### src/rtl/priority_encoder_8to3_pkg.sv
// Shared constants and types for the 8-to-3 priority encoder.
package priority_encoder_8to3_pkg;

    localparam int NUM_IN = 8;
    localparam int IDX_W  = 3;

    typedef logic [NUM_IN-1:0] req_vec_t;
    typedef logic [IDX_W-1:0]  idx_t;

endpackage : priority_encoder_8to3_pkg

### src/rtl/priority_encoder_8to3_comb.sv
// Purely combinational priority encoder: returns the index of the highest
// set bit of an 8-bit request vector, plus a flag telling whether any bit
// was set at all (so "no request" can be told apart from "line 0").
module priority_encoder_8to3_comb
    import priority_encoder_8to3_pkg::*;
(
    input  req_vec_t vec_i,
    output idx_t     idx_o,
    output logic     any_o
);

    // Scan from the lowest line upward so a higher asserted line overrides any lower one.
    always_comb begin
        idx_o = '0;
        any_o = 1'b0;
        for (int i = 0; i < NUM_IN; i++) begin
            if (vec_i[i]) begin
                idx_o = IDX_W'(i);
                any_o = 1'b1;
            end
        end
    end

endmodule : priority_encoder_8to3_comb

### src/rtl/priority_encoder_8to3.sv
// 8-input priority encoder with registered index and valid outputs.
// Line h has the highest priority and line a the lowest; the result
// appears one clock after the inputs are sampled.
module priority_encoder_8to3
    import priority_encoder_8to3_pkg::*;
(
    input  logic clk,
    input  logic rst,
    input  logic h,
    input  logic g,
    input  logic f,
    input  logic e,
    input  logic d,
    input  logic c,
    input  logic b,
    input  logic a,
    output idx_t out,
    output logic valid
);

    req_vec_t reqVec;
    idx_t     out_d;
    logic     valid_d;
    idx_t     out_q;
    logic     valid_q;

    assign reqVec = {h, g, f, e, d, c, b, a};

    priority_encoder_8to3_comb u_comb (
        .vec_i (reqVec),
        .idx_o (out_d),
        .any_o (valid_d)
    );

    // Capture the encode result each cycle; reset takes precedence over it.
    always_ff @(posedge clk) begin
        if (rst) begin
            out_q   <= '0;
            valid_q <= 1'b0;
        end else begin
            out_q   <= out_d;
            valid_q <= valid_d;
        end
    end

    assign out   = out_q;
    assign valid = valid_q;

endmodule : priority_encoder_8to3

### config.mk
export PLATFORM = asap7
export DESIGN_NAME = priority_encoder_8to3
export DESIGN_NICKNAME = d
export VERILOG_FILES = /design/src/rtl/priority_encoder_8to3_pkg.sv /design/src/rtl/priority_encoder_8to3_comb.sv /design/src/rtl/priority_encoder_8to3.sv
export SDC_FILE = /design/constraint.sdc
export NUM_CORES = 1
export LEC_CHECK = 0
export BUFFER_PORTS_ARGS = -buffer_cell BUFx2_ASAP7_75t_R
export CORE_AREA = 1 1 5.1 5.3
export CORNER = BC
export CTS_BUF_LIST = BUFx4_ASAP7_75t_R BUFx8_ASAP7_75t_R
export CTS_CLUSTER_DIAMETER = 20
export DETAILED_ROUTE_END_ITERATION = 6
export DIE_AREA = 0 0 6.1 6.3
export GPL_ROUTABILITY_DRIVEN = 0
export HOLD_SLACK_MARGIN = 2.0
export SETUP_SLACK_MARGIN = 50.0
export SYNTH_ARGS = -nofsm -noshare
export SYNTH_HDL_FRONTEND = slang
export SYNTH_SLANG_ARGS = --single-unit
### constraint.sdc
# times in ps, capacitances in fF
create_clock -name clk -period 92 [get_ports clk]
set_input_delay 9.2 -clock clk [delete_from_list [all_inputs] [get_ports clk]]
set_output_delay 9.2 -clock clk [all_outputs]
set_load 3 [all_outputs]
======== After elaboration in Yosys (flattened, before gate mapping) ========
Index checks and enable logic that the tools add are counted.
word-level totals
  flip-flop bits (word level) ............. 4
operators by class
  muxes and demuxes ....................... 15
operator list
  kind    number
  $mux 3  4
  $mux 1  9
  $mux 2  2

======== Depth between registers and ports, before layout ========
Gate-level depths: netlist of the first run.
  depth in word-level cells ............... 8
  mapped depth ............................ 3
  mapped depth without buffers ............ 3

======== Modules after synthesis ========
Synthesis of the first run repeated with hierarchy kept, for this count alone.
unflattened totals
  cells, all modules ...................... 23
  area total of the unflattened synthesis .. 2.931 um^2
modules (own cells, without submodules)
  module                      instances  cells each  area each (um^2)
  priority_encoder_8to3       1          13          2.012
  priority_encoder_8to3_comb  1          10          0.919

======== Least setup slack after synthesis of the first run ========
Ideal clock, no wire load.
  kind .................................... in2reg
  start ................................... input port f
  end ..................................... register valid_q, in the netlist valid
  setup time .............................. 7.0 ps
  arrival ................................. 66.5 ps
  required time ........................... 85.0 ps
  setup slack ............................. 18.4 ps
  stages on the path ...................... 3
  buffers on the path ..................... 0
  cell sequence ........................... OR4x1 > AND2x4 > AO21x2
between the ends
  word-level cells in the longest chain between the ends .. 3
ends and longest elaborated chain
  item                  line                              source
  from (decl)           priority_encoder_8to3.sv:11       input logic f,
  $mux 1 (3 in a row)   priority_encoder_8to3_comb.sv:17  if (vec_i[i]) begin
  to (signal assigned)  priority_encoder_8to3.sv:42       valid_q <= valid_d;
  to (decl)             priority_encoder_8to3.sv:25       logic valid_q;
Every way passes these cells.
A chain may end at the register's enable or synchronous reset.

======== Worst setup path after layout of the first run ========
  start ................................... register out_q[2], in the netlist out[2]
  end ..................................... output port out[2]
RTL lines
  item                    line                         source
  from (decl)             priority_encoder_8to3.sv:24  idx_t out_q;
  from (signal assigned)  priority_encoder_8to3.sv:41  out_q <= out_d;
  to (decl)               priority_encoder_8to3.sv:17  output idx_t out,
No word-level cell between the ends.

==> reports/qor.csv, run 1 <==
stage,metric,value,unit
critical_path,path_buf_inv,2,
yosys,synth_ff_type,DFFHQNx1,
clock_network,clk_pin_slew,7,ps
cells_and_area,layout-drive-gt1-share,0.705,
cells_and_area,n_fill_cell,85,
clock_network,root_buffer,BUFx4,
run_status,status,finished with violations,
yosys,synth_top_area_cell,DFFHQNx1,
place,hpwl,51.6,um
clock_network,cts.sinks,4,
cells_and_area,num-nets-final,56,
sta,slew_headroom,0.948,
yosys,synth_top_area_frac,0.421,
yosys,avgSynthCellArea,0.115,um^2
yosys,synth.area.top_cells,"DFFHQNx1 42%, INVx1 11%, OA21x2 7.4%, OR4x1 7.4%, AND2x4 5.3%",
die,rows,15,
yosys,synth_nets,34,
global_route,grt_max_degree,5,
sta,hold_viol_final,0,
cells_and_area,diodes,0,
sta,max_freq,10100,MHz
yosys,async_reset_ff_frac,0,
clock_network,hold_buffers,3,
detailed_routing,wl_m3,27,um
die,start_util,0.169,
sta,tns,-25.7,ps
yosys,synth.yosys.warnings,1,
yosys,synthTopCellsByCount,"7 x INVx1, 4 x DFFHQNx1, 2 x OA21x2, 2 x OR4x1",
die,ioPinCount,14,
sta,setup_slack,-6.54,ps
critical_path,slowest_delay,37,ps
detailed_routing,drc_errors,0,
sta,min_period,98.5,ps
die,die_area,38.4,um^2
critical_path,critPathLaunchType,flop,
die,die_h,6.30,um
min_path,worstHoldPathType,in2reg,
yosys,synth_cells,24,
power,p_total,0.000235,W
min_path,holdPathEnd,out[0]$_SDFF_PP0_,
detailed_routing,vias,261,
die,core_area,16.4,um^2
yosys,ys_seq_elements,4,
clock_network,cts_buffers,3,
clock_network,cts_buffer_depth,2,
yosys,ys_seq_area_frac,0.421,
yosys,yosys.cell_count.top_type,INVx1,
yosys,synth.distinct_cells,13,
min_path,hold_depth,3,
critical_path,path_max_fanout,1,
power,p_per_area,38300,nW/um^2
detailed_routing,routed.top_layer,M5,
clock_network,htreeDepth,1,
detailed_routing,drt-initial-drc-count,3,
critical_path,path_class,reg2out,
clock_network,cts_setup_buffers,0,
global_route,grt_overflow_total,0,
run_status,violations,negative setup slack,
detailed_routing,wirelength,59,um
yosys,syn_area,2.77,um^2
detailed_routing,postRouteAntennaNets,0,
place,io_buffers,13,
sta,rsz0062_at_grt,true,
sta,fin_crit_sh,1.07,
sta,worstMarginPinSlew,16.7,ps
job,max_cap_violations,0,
clock_network,cts_tree,built,
critical_path,crit_chain,"INVx2, BUFx6f",
power,leakagePower,3.78,nW
global_route,grt_usage,0.0244,
global_route,grt_pass1_vias,297,
critical_path,cp-end-kind,output port,
power,vdd_drop_max,8.90,mV
min_path,min_from,f,
critical_path,slowest_stage,DFFHQNx1,
detailed_routing,route.m4.wl,10,um
cells_and_area,area_growth_syn_to_layout,122,%
detailed_routing,wl_m2,11,um
critical_path,cp.required,83,ps
detailed_routing,firstDrtPassIters,2,
die,die_width,6.10,um
detailed_routing,viasPerCell,3.53,
critical_path,critPathArrivalTime,89,ps
global_route,grt_pass1_wl,105,um
sta,setup_violations,4,
detailed_routing,post_drt_wl_per_cell,0.797,um
critical_path,cp_top_family,flip-flops,
sta,maxSlewViolCount,0,
## placed cells by master (no fill, tap or decap), types with 2 or more instances in the layout
cell / instances
BUFx12f: 2
BUFx2: 8
BUFx4: 3
BUFx6f: 6
DFFHQNx1: 4
INVx1: 3
INVx2: 5
OA21x2: 2
OR4x1: 2
## worst max-delay path by stage
| stage | startpoint | endpoint | slack, ps | cells after the start |
|---|---|---|---|---|
| 2_1_floorplan | f | valid$_SDFF_PP0_ | 18 | 3 |
| 6_report | out[2]$_SDFF_PP0_ | out[2] | -7 | 2 |
| 3_3_place_gp | f | valid$_SDFF_PP0_ | 0.06 | 4 |
| 5_1_grt | out[2]$_SDFF_PP0_ | out[2] | -9 | 2 |
| 4_1_cts | valid$_SDFF_PP0_ | valid | -7 | 2 |
| 3_5_place_dp | f | valid$_SDFF_PP0_ | -0.2 | 4 |
## stage by stage
stage / setup WS, ps / std cells / instance area, um^2 / util / hold WS [ps]
after floorplan: 18.4 / 24 / 2.89 / - / 16.3
after global placement: 0.0582 / 68 / 4.86 / 0.296 / 30.4
after detailed placement: -0.168 / 68 / 4.86 / 0.296 / 30.6
after CTS: -6.71 / 74 / 6.14 / 0.374 / 1.54
after global routing: -9.15 / 74 / 6.14 / 0.374 / 1.79
final: -6.54 / 74 / 6.14 / 0.374 / 1.82
## layer usage
layer	GRT usage	vias to the layer above
M3	0.0439	16
M4	0.0206	12
M2	0.0245	116
M5	0.0337	0
M1	-	117
M6	0	0
M7	0	-
## tightest hold or removal path: stages
cell	delay (ps)
BUFx6f	10
AND3x1	11
AO221x1	15
## report_power, final
part | internal (W) | switching (W)
combinational | 0.0000399 | 0.0000210
sequential | 0.0000698 | 0.00000238
clock | 0.0000771 | 0.0000248
## cell families (layout without fill, tap and decap cells)
logic type / Yosys count / count (layout) / share of synthesized area
AOI/OAI and AO/OA: 5 / 5 / 0.195
buffers and inverters: 8 / 28 / 0.132
DFF: 4 / 4 / 0.421
and+or+nand+nor: 7 / 7 / 0.253
## area by class of cell
| type | count | area (um^2) | area share |
|---|---|---|---|
| multi-input combinational | 12 | 1.30 | 0.211 |
| sequential | 4 | 1.17 | 0.190 |
| inverter | 8 | 0.423 | 0.0689 |
| clock buffer | 3 | 0.306 | 0.0499 |
| timing repair buffer | 17 | 2.07 | 0.337 |
| tap | 30 | 0.875 | 0.143 |
## what timing repair did
action / in CTS / in global routing
gates resized for setup: 20 / 0
endpoints found under the setup margin: 7 / 6
hold endpoints to repair: 3 / 1
pin swaps: 4 / 2
## sequential cells by signal (all words and copies together), names as in the netlist
| register | cells |
|---|---|
| valid | 1 |
| out | 3 |
Note: power is estimated with default switching activity, not from simulation.
==> run 2, diff against run 1 <==
==> constraint.sdc (replaced) <==
# times in ps, capacitances in fF
create_clock -name clk -period 80 [get_ports clk]
set_input_delay 8 -clock clk [delete_from_list [all_inputs] [get_ports clk]]
set_output_delay 8 -clock clk [all_outputs]
set_load 3 [all_outputs]
==> run 2 against run 1 <==
Net effect: count of clock-buffer cells in the layout unchanged; cell count increased by 1.4%; the run ends with negative hold slack, negative setup slack unresolved; via count increased by 4.6%; global-route usage decreased by 0.17 points; critical path depth unchanged; critical path type unchanged; largest cell class unchanged.
==> reports/qor.csv, run 2 (synthesis results as in run 1) <==
stage,metric,value,unit
run_status,status,finished with violations,
run_status,violations,"negative hold slack, negative setup slack",
sta,min_period,97.3,ps
power,p_clk_frac,0.420,
sta,maxSlewViolCount,0,
sta,fin_crit_sh,1.22,
cells_and_area,fin_util,0.404,
die,die_h,6.30,um
clock_network,clk_pin_slew,7,ps
critical_path,cp.required,72,ps
cells_and_area,layout_commonest_cell,BUFx6f,
critical_path,cp-end-kind,output port,
power,p_sw,0.0000570,W
clock_network,cts_tree,built,
sta,tns,-69.1,ps
clock_network,root_buffer,BUFx4,
min_path,worstHoldPathType,in2reg,
power,switching_share,0.204,
critical_path,critPathArrivalTime,89,ps
min_path,hold_depth,3,
sta,slew_headroom,0.948,
die,die_area,38.4,um^2
job,max_cap_violations,0,
die,die_width,6.10,um
detailed_routing,drc_errors,0,
sta,worstMarginPinSlew,16.7,ps
global_route,grt_overflow_total,0,
power,leakagePower,4.29,nW
detailed_routing,firstDrtPassIters,2,
place,placed_area,5.18,um^2
power,p_total,0.000280,W
power,vdd_drop_max,9.38,mV
power,p_int,0.000223,W
sta,setup_violations,4,
global_route,grt_usage,0.0227,
cells_and_area,layout_common_cells,"8 x BUFx6f, 6 x INVx2, 4 x BUFx2, 4 x DFFHQNx1",
sta,setup_slack,-17.3,ps
power,combPwrFrac,0.283,
die,ioPinCount,14,
power,seqPwrFrac,0.296,
place,io_buffers,13,
detailed_routing,vias,273,
sta,hold_viol_final,2,
die,start_util,0.169,
cells_and_area,largest_reg_flops,3,
clock_network,cts_buffers,3,
global_route,grt_max_degree,5,
critical_path,path_max_fanout,1,
cells_and_area,num-nets-final,57,
clock_network,cts.sinks,4,
sta,rsz0062_at_grt,true,
critical_path,critPathLaunchType,flop,
cells_and_area,diodes,0,
global_route,grt_pass1_wl,97,um
cells_and_area,layout-drive-gt1-share,0.733,
clock_network,htreeDepth,1,
cells_and_area,fin_area,6.62,um^2
detailed_routing,wirelength,61,um
cells_and_area,area_growth_syn_to_layout,139,%
critical_path,path_class,reg2out,
cells_and_area,n_fill_cell,83,
detailed_routing,drt-initial-drc-count,3,
clock_network,cts_buffer_depth,2,
power,p_per_area,42300,nW/um^2
detailed_routing,post_drt_wl_per_cell,0.813,um
sta,holdWs,-5.61,ps
detailed_routing,postRouteAntennaNets,0,
die,core_area,16.4,um^2
place,hpwl,50.5,um
die,rows,15,
detailed_routing,viasPerCell,3.64,
global_route,grt_pass1_vias,309,
sta,max_freq,10300,MHz
run 2: cell types whose count changed in the layout (fill, tap and decap cells not counted):
cell	change
BUFx12f	+1
BUFx2	-4
BUFx3	+1
BUFx4f	+1
BUFx6f	+2
INVx1	-1
INVx2	+1
run 2: timing repair:
item | in CTS | in global routing
pin swaps | 6 | 2
endpoints found under the setup margin | 8 | 8
setup buffers | 0 | 1
endpoints found under the hold margin | 2 | 2
gates resized for setup | 24 | 4
run 2: path summary, 6_finish.rpt:
| kind | end | start | slack (ps) |
|---|---|---|---|
| worst max-delay path | out[1] | out[1]$_SDFF_PP0_ | -17 |
| worst min-delay path | out[2]$_SDFF_PP0_ | rst | -6 |
run 2: power groups by stage:
stage          clock network (W)  logic [W]  registers (W)
4_1_cts                 0.000119  0.0000744      0.0000830
3_5_place_dp                   0  0.0000546      0.0000844
5_1_grt                 0.000124  0.0000820      0.0000832
3_3_place_gp                   0  0.0000544      0.0000844
6_report                0.000118  0.0000794      0.0000830
2_1_floorplan                  0  0.0000241      0.0000844
run 2: cell type report:
cell class / count / area (um^2) / area share
clock buffer: 3 / 0.306 / 0.0463
inverter: 8 / 0.437 / 0.0661
multi-input combinational: 12 / 1.30 / 0.196
sequential: 4 / 1.17 / 0.176
tap: 30 / 0.875 / 0.132
timing repair buffer: 18 / 2.54 / 0.383
run 2: metrics by stage:
stage	worst slack [ps]	instances	hold slack [ps]
finish	-17.3	75	-5.61
global route	-20.1	75	-5.73
detailed placement	-9.22	71	32.2
floorplan	7.62	24	15.1
global placement	-8.62	71	32.0
CTS	-17.6	74	-7.55
run 2: critical path: stages, from the launching register on:
cell and delay [ps]:
DFFHQNx1 37, INVx2 6, BUFx6f 13
run 2: metal layers:
layer,part of all wire,wire length (um),global-route usage,up-vias
M7,0,0,0,-
M6,0,0,0,0
M5,0.20,12,0.0381,0
M4,0.15,9,0.0206,14
M3,0.39,24,0.0334,16
M2,0.23,14,0.0245,124
M1,-,-,-,119
==> run 3, diff against run 2 <==
--- a/config.mk
+++ b/config.mk
@@ -6,6 +6,8 @@
 export NUM_CORES = 1
 export LEC_CHECK = 0
 export BUFFER_PORTS_ARGS = -buffer_cell BUFx2_ASAP7_75t_R
+export CELL_PAD_IN_SITES_DETAIL_PLACEMENT = 1
+export CELL_PAD_IN_SITES_GLOBAL_PLACEMENT = 2
 export CORE_AREA = 1 1 5.1 5.3
 export CORNER = BC
 export CTS_BUF_LIST = BUFx4_ASAP7_75t_R BUFx8_ASAP7_75t_R
@@ -14,6 +16,7 @@
 export DIE_AREA = 0 0 6.1 6.3
 export GPL_ROUTABILITY_DRIVEN = 0
 export HOLD_SLACK_MARGIN = 2.0
+export PLACE_DENSITY_LB_ADDON = 0.1
 export SETUP_SLACK_MARGIN = 50.0
 export SYNTH_ARGS = -nofsm -noshare
 export SYNTH_HDL_FRONTEND = slang
==> run 3 against run 2 <==
Net effect: the run still ends with negative hold slack, negative setup slack unresolved; maximum frequency down 0.15%; routed wire length rose by 20%; critical path depth did not move; setup slack worse by 0.14 ps; utilization shrank 0.89 points; cell area is 2.2% lower; global-route usage up 0.40 points; die area stayed put; clock power is essentially flat; sequential power about the same; cell count decreased by 1.3%; critical endpoint is now out[2].
==> reports/qor.csv, run 3 (synthesis results as in run 1) <==
stage,metric,value,unit
die,start_util,0.169,
die,core_area,16.4,um^2
detailed_routing,wl_m2,24,um
detailed_routing,drt-initial-drc-count,0,
cells_and_area,area_growth_syn_to_layout,134,%
job,max_cap_violations,0,
clock_network,root_buffer,BUFx4,
cells_and_area,layout_commonest_cell,BUFx6f,
global_route,grt_pass1_wl,120,um
critical_path,path_max_fanout,1,
detailed_routing,postRouteAntennaNets,0,
clock_network,cts_buffer_depth,2,
global_route,grt_usage,0.0267,
die,die_h,6.30,um
detailed_routing,viasPerCell,3.61,
critical_path,cp.required,72,ps
min_path,min_from,rst,
global_route,grt_pass1_vias,329,
cells_and_area,largest_reg_flops,3,
sta,maxSlewViolCount,0,
sta,rsz0062_at_grt,true,
place,place_ws,-7.33,ps
cells_and_area,fin_util,0.395,
sta,max_freq,10300,MHz
die,die_width,6.10,um
critical_path,critPathLaunchType,flop,
cells_and_area,layout-drive-gt1-share,0.705,
sta,hold_viol_final,2,
power,p_total,0.000278,W
critical_path,cp-end-kind,output port,
clock_network,cts.sinks,4,
detailed_routing,drc_errors,0,
detailed_routing,routed.top_layer,M5,
critical_path,path_class,reg2out,
global_route,grt_max_degree,5,
sta,holdWs,-4.85,ps
power,p_per_area,42900,nW/um^2
die,rows,15,
min_path,worstHoldPathType,in2reg,
min_path,holdPathEnd,out[2]$_SDFF_PP0_,
detailed_routing,wirelength,73,um
place,io_buffers,13,
clock_network,cts_setup_buffers,0,
detailed_routing,route.m4.wl,7,um
global_route,grt_overflow_total,0,
die,ioPinCount,14,
cells_and_area,diodes,0,
power,vdd_drop_max,8.17,mV
sta,slew_headroom,0.948,
clock_network,clk_pin_slew,7,ps
die,die_area,38.4,um^2
min_path,hold_depth,3,
detailed_routing,wl_m3,35,um
clock_network,cts_buffers,3,
sta,setup_violations,4,
sta,setup_slack,-17.5,ps
run_status,violations,"negative hold slack, negative setup slack",
clock_network,htreeDepth,1,
detailed_routing,vias,267,
sta,min_period,97.5,ps
clock_network,cts_tree,built,
detailed_routing,post_drt_wl_per_cell,0.986,um
cells_and_area,layout_common_cells,"8 x BUFx6f, 5 x INVx2, 5 x BUFx2",
clock_network,hold_buffers,1,
critical_path,critPathArrivalTime,89,ps
detailed_routing,firstDrtPassIters,1,
run_status,status,finished with violations,
sta,worstMarginPinSlew,16.8,ps
cells_and_area,num-nets-final,56,
sta,fin_crit_sh,1.22,
power,leakagePower,4.17,nW
==> run 3: cell types whose count changed in the layout (fill, tap and decap cells not counted) <==
cell,previous run,this run
INVx2,6,5
BUFx4f,1,0
INVx1,2,3
BUFx3,2,1
BUFx2,4,5
==> run 3: power by group <==
| group | switching (W) | internal [W] | leakage, nW |
|---|---|---|---|
| clock network | 0.0000286 | 0.0000887 | 0.228 |
| registers | 0.00000275 | 0.0000803 | 0.602 |
| logic | 0.0000251 | 0.0000522 | 3.34 |
| total | 0.0000565 | 0.000221 | 4.17 |
==> run 3: cell type report <==
| type | count | area [um^2] |
|---|---|---|
| fillers | 113 | 9.93 |
| repair buffers | 17 | 2.41 |
| multi-input cells | 12 | 1.30 |
| flip-flops and latches | 4 | 1.17 |
| well taps | 30 | 0.875 |
| inverters | 8 | 0.423 |
| clock buffers | 3 | 0.306 |
==> run 3: timing repair <==
item,in CTS,in global routing
pin swaps,6,3
gates resized for setup,29,1
setup endpoints to repair,8,8
hold endpoints to repair,2,2
==> run 3: worst max-delay path by stage <==
| stage | startpoint | endpoint | slack (ps) | cells past startpoint |
|---|---|---|---|---|
| 3_5_place_dp | e | valid$_SDFF_PP0_ | -7 | 4 |
| 2_1_floorplan | f | valid$_SDFF_PP0_ | 8 | 3 |
| 5_1_grt | out[0]$_SDFF_PP0_ | out[0] | -20 | 2 |
| 6_report | out[2]$_SDFF_PP0_ | out[2] | -17 | 2 |
| 4_1_cts | out[2]$_SDFF_PP0_ | out[2] | -18 | 2 |
| 3_3_place_gp | e | valid$_SDFF_PP0_ | -8 | 4 |
==> run 3: per-layer routing <==
| layer | global-route usage | vias to the layer above |
|---|---|---|
| M5 | 0.0283 | 0 |
| M3 | 0.0553 | 17 |
| M4 | 0.0138 | 7 |
| M2 | 0.0337 | 126 |
| M7 | 0 | - |
| M6 | 0 | 0 |
| M1 | - | 117 |
==> run 3: worst max-delay path: stages (launching register included) <==
cell and delay, ps:
DFFHQNx1 37, INVx2 6, BUFx6f 13
==> run 3: per-stage QoR <==
step,instances,setup TNS [ps],instance area [um^2]
after global placement,70,-15.1,4.97
after global routing,74,-77.6,6.47
after floorplan,24,0,2.89
after CTS,74,-70.5,6.36
after detailed placement,70,-15.7,4.97
final,74,-69.4,6.47
